==> src/rtl/fifo_pkg.sv <==
// Shared helpers for the FIFO pointer controller: the pointer width function
// and the elaboration-time parameter legality check.
package fifo_pkg;

  // Address width for a RAM of 'depth' entries (at least one bit).
  function automatic int unsigned ptr_width(input int unsigned depth);
    return (depth < 2) ? 1 : $clog2(depth);
  endfunction

  // DEPTH >= 2, AF_THRESH in 1..DEPTH, AE_THRESH in 0..DEPTH-1.
  function automatic bit params_legal(input int unsigned depth,
                                      input int unsigned af_thresh,
                                      input int unsigned ae_thresh);
    return (depth >= 2) && (af_thresh >= 1) && (af_thresh <= depth) &&
           (ae_thresh + 1 <= depth);
  endfunction

endpackage

==> src/rtl/fifo_wrap_ptr.sv <==
// Wrapping FIFO pointer: AW address bits plus one wrap bit. The address wraps
// at DEPTH-1 (non-power-of-two safe) and the wrap bit toggles on each wrap.
// Ports:
//   clk, rst_n : clock, async active-low reset
//   inc        : advance the pointer this cycle
//   clr        : synchronous clear to 0 (priority over inc)
//   addr       : current address, always < DEPTH
//   wrap       : wrap bit
module fifo_wrap_ptr
  import fifo_pkg::*;
#(
  parameter  int unsigned DEPTH = 4,
  localparam int unsigned AW    = ptr_width(DEPTH)
) (
  input  logic          clk,
  input  logic          rst_n,
  input  logic          inc,
  input  logic          clr,
  output logic [AW-1:0] addr,
  output logic          wrap
);

  logic [AW-1:0] addr_q, addr_d;
  logic          wrap_q, wrap_d;

  // Next pointer value.
  always_comb begin
    addr_d = addr_q;
    wrap_d = wrap_q;
    if (clr) begin
      addr_d = '0;
      wrap_d = 1'b0;
    end else if (inc) begin
      if (addr_q == AW'(DEPTH - 1)) begin
        addr_d = '0;
        wrap_d = ~wrap_q;
      end else begin
        addr_d = addr_q + AW'(1);
      end
    end
  end

  // Pointer register.
  always_ff @(posedge clk or negedge rst_n) begin
    if (!rst_n) begin
      addr_q <= '0;
      wrap_q <= 1'b0;
    end else begin
      addr_q <= addr_d;
      wrap_q <= wrap_d;
    end
  end

  assign addr = addr_q;
  assign wrap = wrap_q;

endmodule

==> src/rtl/fifo_ptr_ctrl.sv <==
// Synchronous FIFO controller for a single-clock dual-port RAM. Owns the
// read/write pointers and produces RAM addresses, occupancy and status flags.
// Ports:
//   clk, rst_n            : clock, async active-low reset
//   clr                   : synchronous clear (empties FIFO, clears errors)
//   wr_req, rd_req        : producer / consumer requests
//   wr_en, rd_en          : accepted operations (combinational from state)
//   wr_addr, rd_addr      : RAM addresses
//   count                 : occupancy 0..DEPTH
//   full, empty           : registered status flags
//   almost_full/_empty    : registered threshold flags
//   overflow, underflow   : sticky error flags
module fifo_ptr_ctrl
  import fifo_pkg::*;
#(
  parameter  int unsigned DEPTH     = 1024,
  parameter  int unsigned AF_THRESH = DEPTH - 4,
  parameter  int unsigned AE_THRESH = 4,
  localparam int unsigned AW        = ptr_width(DEPTH)
) (
  input  logic          clk,
  input  logic          rst_n,
  input  logic          clr,
  input  logic          wr_req,
  input  logic          rd_req,
  output logic          wr_en,
  output logic          rd_en,
  output logic [AW-1:0] wr_addr,
  output logic [AW-1:0] rd_addr,
  output logic [AW:0]   count,
  output logic          full,
  output logic          empty,
  output logic          almost_full,
  output logic          almost_empty,
  output logic          overflow,
  output logic          underflow
);

  localparam int unsigned CW = AW + 1;

  if (!params_legal(DEPTH, AF_THRESH, AE_THRESH)) begin : g_param_err
    $error("fifo_ptr_ctrl: illegal DEPTH/AF_THRESH/AE_THRESH combination");
  end

  logic [CW-1:0] count_q, count_d;
  logic          full_q, full_d;
  logic          empty_q, empty_d;
  logic          af_q, af_d;
  logic          ae_q, ae_d;
  logic          ovf_q, ovf_d;
  logic          unf_q, unf_d;
  logic          wr_wrap, rd_wrap;

  // No bypass: a full FIFO only accepts the read, an empty one only the write.
  assign wr_en = wr_req & ~full_q  & ~clr;
  assign rd_en = rd_req & ~empty_q & ~clr;

  fifo_wrap_ptr #(.DEPTH(DEPTH)) u_wr_ptr (
    .clk   (clk),
    .rst_n (rst_n),
    .inc   (wr_en),
    .clr   (clr),
    .addr  (wr_addr),
    .wrap  (wr_wrap)
  );

  fifo_wrap_ptr #(.DEPTH(DEPTH)) u_rd_ptr (
    .clk   (clk),
    .rst_n (rst_n),
    .inc   (rd_en),
    .clr   (clr),
    .addr  (rd_addr),
    .wrap  (rd_wrap)
  );

  // Next count, flags from the next count, sticky errors.
  always_comb begin
    count_d = count_q;
    ovf_d   = ovf_q;
    unf_d   = unf_q;
    if (clr) begin
      count_d = '0;
      ovf_d   = 1'b0;
      unf_d   = 1'b0;
    end else begin
      if (wr_en && !rd_en) begin
        count_d = count_q + CW'(1);
      end else if (rd_en && !wr_en) begin
        count_d = count_q - CW'(1);
      end
      ovf_d = ovf_q | (wr_req & full_q);
      unf_d = unf_q | (rd_req & empty_q);
    end
    full_d  = (count_d == CW'(DEPTH));
    empty_d = (count_d == '0);
    af_d    = (count_d >= CW'(AF_THRESH));
    ae_d    = (count_d <= CW'(AE_THRESH));
  end

  // Count, flag and error registers.
  always_ff @(posedge clk or negedge rst_n) begin
    if (!rst_n) begin
      count_q <= '0;
      full_q  <= 1'b0;
      empty_q <= 1'b1;
      af_q    <= 1'b0;
      ae_q    <= 1'b1;
      ovf_q   <= 1'b0;
      unf_q   <= 1'b0;
    end else begin
      count_q <= count_d;
      full_q  <= full_d;
      empty_q <= empty_d;
      af_q    <= af_d;
      ae_q    <= ae_d;
      ovf_q   <= ovf_d;
      unf_q   <= unf_d;
    end
  end

  assign count        = count_q;
  assign full         = full_q;
  assign empty        = empty_q;
  assign almost_full  = af_q;
  assign almost_empty = ae_q;
  assign overflow     = ovf_q;
  assign underflow    = unf_q;

endmodule
==> config.mk <==
export PLATFORM = asap7
export DESIGN_NAME = fifo_ptr_ctrl
export DESIGN_NICKNAME = d
export VERILOG_FILES = /design/src/rtl/fifo_pkg.sv /design/src/rtl/fifo_wrap_ptr.sv /design/src/rtl/fifo_ptr_ctrl.sv
export SDC_FILE = /design/constraint.sdc
export NUM_CORES = 1
export LEC_CHECK = 0
export BUFFER_PORTS_ARGS = -buffer_cell BUFx2_ASAP7_75t_R
export CORE_ASPECT_RATIO = 1.4
export CORE_MARGIN = 1
export CORE_UTILIZATION = 35
export CORNER = BC
export DETAILED_ROUTE_END_ITERATION = 10
export GPL_TIMING_DRIVEN = 1
export PLACE_DENSITY = 0.57
export SLEW_MARGIN = 20
export SYNTH_ARGS = -nofsm -noshare
export SYNTH_HDL_FRONTEND = slang
export SYNTH_SLANG_ARGS = --single-unit
export TNS_END_PERCENT = 100
==> constraint.sdc <==
# times in ps, capacitances in fF
create_clock -name clk -period 610 [get_ports clk]
set_input_delay 122 -clock clk [delete_from_list [all_inputs] [get_ports clk]]
set_output_delay 122 -clock clk [all_outputs]
set_load 5 [all_outputs]
# Word-level counts from Yosys, hierarchy flattened
# Index checks and enable logic that the tools add are counted.
# word_totals
wordCells,47
inputBits,5
reg_bits,37
out_inout_bits,39
# op_classes
reduce_logical,7
addsub,4
bitwise,11
n_mux,11
n_lt_le_gt_ge,2
eq_ne,3
# op_table
op,count
two-way mux 10 bit,6
two-way mux 11 bit,3
adder 10 x 1 -> 10 bit (second input constant),2
equality test 10 bit (second input constant),2
adder 11 x 1 -> 11 bit (second input constant),1
equality test 11 bit (second input constant),1
>= comparator 11 x 10 -> 1 bit (second input constant),1
<= comparator 11 x 3 -> 1 bit (second input constant),1
zero test 11 bit,1
subtractor 11 x 1 -> 11 bit (second input constant),1
AND 1 bit,6
nonzero test 2 bit,2
NOT 1 bit,3
logical AND 1 bit,2
zero test 1 bit,2
two-way mux 1 bit,2
bitwise OR 1 bit,2

# Depth between registers and ports, before layout
# depth
depth_word,9
ltp_mapped,9
ltp_nobuf,7

# Hierarchy
# A second synthesis with hierarchy kept.
# unflattened
cells_unflattened,271
hier_area_um2,37.369
# modules_own_cells
module,seq_area_each_um2,instances,area_per_inst_um2,cells_per_inst
fifo_ptr_ctrl,6.444,1,20.514,157
fifo_wrap_ptr,4.170,2,8.427,57

# Worst setup path before layout
# No wires, ideal clock.
# synth_path
path_type,input port to flip-flop
start,input port clr
end,"register empty_q, in the netlist empty"
path_stages,9
setup_ps,14.8
path_buffers,2
arrival_ps,307.5
path_slack_ps,287.8
required_time_ps,595.2
path_cell_list,BUFx3 INVx2 AND4x1 BUFx6f AND5x2 AO21x1 XNOR2x2 AO31x2 AND3x2
# synth_between
elab_chain_len,8
word_cells_on_any_way,11
classes_between,3 x mux; 3 x bitwise; 5 x reduce/logical
# synth_rtl
item,line,rtl
"start, declared",fifo_ptr_ctrl.sv:23,"input logic clr,"
NOT 1 bit,"fifo_ptr_ctrl.sv:55, fifo_ptr_ctrl.sv:56",
AND 1 bit,fifo_ptr_ctrl.sv:55,assign wr_en = wr_req & ~full_q & ~clr;
zero test 1 bit,fifo_ptr_ctrl.sv:88,end else if (rd_en && !wr_en) begin
logical AND 1 bit,fifo_ptr_ctrl.sv:88,
two-way mux 11 bit,fifo_ptr_ctrl.sv:88,
two-way mux 11 bit,fifo_ptr_ctrl.sv:86,if (wr_en && !rd_en) begin
two-way mux 11 bit *,fifo_ptr_ctrl.sv:81,if (clr) begin
zero test 11 bit *,fifo_ptr_ctrl.sv:95,empty_d = (count_d == '0);
net empty_d,fifo_ptr_ctrl.sv:47,"logic empty_q, empty_d;"
"end signal, assigned",fifo_ptr_ctrl.sv:113,empty_q <= empty_d;
"end, declared",fifo_ptr_ctrl.sv:47,
# Mark *: on every way through the listed nets, which the timed path passes. The rest lies on a longest branch.
# A chain may end at the register's enable or synchronous reset.

# Worst setup path after layout
# layout_path
start,input port clr
end,output port rd_en
# layout_between
elab_chain_len,2
# layout_rtl
item,line,rtl
NOT 1 bit,fifo_ptr_ctrl.sv:56,assign rd_en = rd_req & ~empty_q & ~clr;
AND 1 bit,fifo_ptr_ctrl.sv:56,
"end, declared",fifo_ptr_ctrl.sv:27,"output logic rd_en,"
# Every way passes these cells.

==> metrics.md <==
| Metric | Value |
|---|---|
| Status | `completed` |
| Largest net degree at the start of global routing | `38` |
| Final setup viols | `0` |
| WP buf/inv | `3` |
| WL M2 | `225 um` |
| Row cnt | `between 40 and 50` |
| Ys Warns | `1` |
| Mean Syn Cell Area | `around 0.14 um2` |
| Fin Hold WS | `slightly above 50 ps` |
| Mapped Cells | `roughly 230` |
| WS Path Type | `input pin to output port` |
| Worst path max stage delay | `42 ps` |
| First-pass GRT wire length | `between 900 and 1000 um` |
| Critical path startpoint category | `input pin` |
| CTS Hold Bufs | `0` |
| CTS tree | `built` |
| Clk_skew | `2.04 ps` |
| Most frequent cells in the layout | `BUFx2, INVx1, DFFASRHQNx1, TIEHIx1, AND2x2` |
| CTS sink cnt | `37` |
| Clock latency on the worst-skew pair | `roughly 41 ps` |
| Gates resized, CTS repair | `0` |
| Synth Register Bits | `37` |
| Tcrit/Tclk final | `0.621` |
| Tot GR Track Use | `0.0589` |
| Worst Tran Pin Value | `about 120 ps` |
| Reg2reg end | `empty` |
| Arrival time at the worst endpoint | `between 200 and 300 ps` |
| Slowest CP cell | `INVx2` |
| WL/cell | `approximately 1.6 um` |
| Crit path required time | `~490 ps` |
| Starting Density | `0.361` |
| ANT cells | `0` |
| Pwr/cell area | `6810 nW/um2` |
| Commonest non-fill, non-tap cell in the layout | `BUFx2` |
| Crit path max-delay family | `buffers and inverters` |
| Final setup TNS | `0 ps` |
| Clk pin slew, worst setup/hold paths | `approximately 16 ps` |
| VDD IR max | `between 1 and 1.5 mV` |
| Hold path depth | `2` |
| Final hold vios | `0` |
| Critical path endpoint category | `output port` |
| Core box area | `88.5 um2` |
| Post-synth top area share | `0.440` |
| Buffers on Ports | `between 40 and 50` |
| M3 WL | `approximately 310 um` |
| DRC violations left | `0` |
| Reg2reg setup slack | `338 ps` |
| Hold endpoint | `u_rd_ptr.addr[8]` |
| Layout cell share with drive strength beyond 1 | `0.320` |
| Dpl hpwl | `468 um` |
| Ys async rst share | `1.00` |
| GPL Wtd Cong | `between 0.5 and 0.6` |
| Die height | `roughly 13 um` |
| FMAX | `between 2000 and 3000 MHz` |
| Worst hold start | `u_rd_ptr.addr[8]` |
| # Post-CTS Setup Buffers | `0` |
| Unique masters post-synth | `32` |
| DR iter-0 viols | `between 60 and 70` |
| Synth area leader | `DFFASRHQNx1` |
| Lkg Pwr | `between 15 and 20 nW` |
| Clk buf depth | `2` |
| Final ANT Viol Nets | `0` |
| Number of global-route vias before repair | `approximately 2100` |
| TritonCTS Buffers | `5` |
| I/O pin count | `between 40 and 50` |
| Synth Cell Area | `roughly 32 um2` |
| Total of max-cap violations | `0` |
| Critical Path Fanout Max | `25` |
| Final min period | `between 300 and 400 ps` |
| Post-synthesis sequential area ratio | `0.440` |
| Pins Over Slew Limit | `0` |
| Vias after detailed routing | `about 2200` |
| Area contributors post-synth | `DFFASRHQNx1, XNOR2x2, INVx1, AND2x2, AND3x1` |
| Root Driver | `BUFx4` |
| Final nets | `311` |
| Min-Delay Path Class | `register to register` |
| Slew Limit Headroom | `0.616` |
| RSZ-0062 raised after global routing | `no` |
| TritonRoute pass-1 iters | `3` |
| Global route overflow | `0` |
| Die width | `about 10 um` |
| Crit-path most repeated cell | `BUFx2` |
| Die area | `134 um2` |
| WL M4 | `just over 50 um` |
| Crit path cell chain | `BUFx2 -> INVx2 -> AND2x2 -> BUFx2` |
| Reg-to-reg startpoint | `count[0]` |
| Via density | `roughly 5.7` |
| H-Tree Depth | `2` |
| Synth Flop Type | `DFFASRHQNx1` |
| FF-to-FF path depth | `7` |
| Total Wirelength | `between 600 and 700 um` |
| Area Overhead vs Synth | `22.1%` |
worst register-to-register path, stage by stage, from the launching register on:
cell         delay [ps]
DFFASRHQNx1          62
AND4x1               29
AND4x1               50
AND5x2               40
AO21x1               17
XNOR2x2              25
AO31x2               18
AND3x2               20
final cells by class:
cell class | count | area (um2)
tie | 37 | 1.62
timing repair buffer | 43 | 3.13
tap | 82 | 2.39
clock buffer | 7 | 0.758
multi-input combinational | 142 | 15.3
inverter | 40 | 1.76
sequential | 37 | 14.0
fill | 506 | 49.5
cell usage after synthesis (all sizes together), types with 2 or more instances:
master / n
DFFASRHQN: 37
BUF: 9
NAND2: 8
AND4: 10
OAI21: 8
AND2: 19
OR4: 4
AOI21: 3
XNOR2: 17
OA211: 2
AO31: 2
AND3: 18
AOI211: 2
NOR2: 11
OR2: 4
AO21: 16
INV: 40
OR3: 11
AND5: 2
worst max-delay path by stage:
| stage | start | end | slack, ps | cells past startpoint |
|---|---|---|---|---|
| after detailed placement | clr | empty | 210 | 8 |
| after global placement | clr | empty | 211 | 8 |
| after floorplan | clr | empty | 288 | 9 |
| final | clr | rd_en | 231 | 4 |
| after CTS | clr | rd_en | 231 | 4 |
| after global routing | clr | rd_en | 222 | 4 |
per-layer routing:
| layer | global-route usage | vias to the layer above | share of wire |
|---|---|---|---|
| M1 | - | 863 | - |
| M2 | 0.119 | 1232 | 0.37 |
| M3 | 0.123 | 88 | 0.51 |
| M4 | 0.0249 | 21 | 0.083 |
| M5 | 0.0212 | 0 | 0.033 |
| M6 | 0 | 0 | 0 |
| M7 | 0 | - | 0 |
sequential cells by signal (all words and copies together) (netlist names):
| name | count |
|---|---|
| u_rd_ptr.addr | 10 |
| underflow | 1 |
| almost_full | 1 |
| u_wr_ptr.addr | 10 |
| almost_empty | 1 |
| full | 1 |
| count | 11 |
| empty | 1 |
| overflow | 1 |
logic make-up (layout without fill, tap and decap cells):
group / Yosys count / in the layout / synth area share
and+or+nand+nor: 88 / 88 / 0.260
xor gates and xnor gates: 17 / 17 / 0.0859
buffers and inverters: 49 / 90 / 0.0809
DFF: 37 / 37 / 0.440
other: 1 / 37 / 0.00137
AOI/OAI and AO/OA: 37 / 37 / 0.133
stage by stage:
step | power, mW | setup WS [ps] | utilization | instances | cell area, um2
after global placement | 0.210 | 211 | 0.432 | 381 | 38.2
after global routing | 0.276 | 222 | 0.440 | 388 | 38.9
after floorplan | 0.191 | 288 | - | 265 | 33.5
after detailed placement | 0.210 | 210 | 0.432 | 381 | 38.2
after CTS | 0.268 | 231 | 0.440 | 388 | 38.9
final | 0.265 | 231 | 0.440 | 388 | 38.9
power by group:
group	total [mW]	switching, mW	internal (mW)
sequential	0.0894	0.0157	0.0737
clock	0.0577	0.0286	0.0291
combinational	0.118	0.0644	0.0538
(Power assumes the default switching activity.)
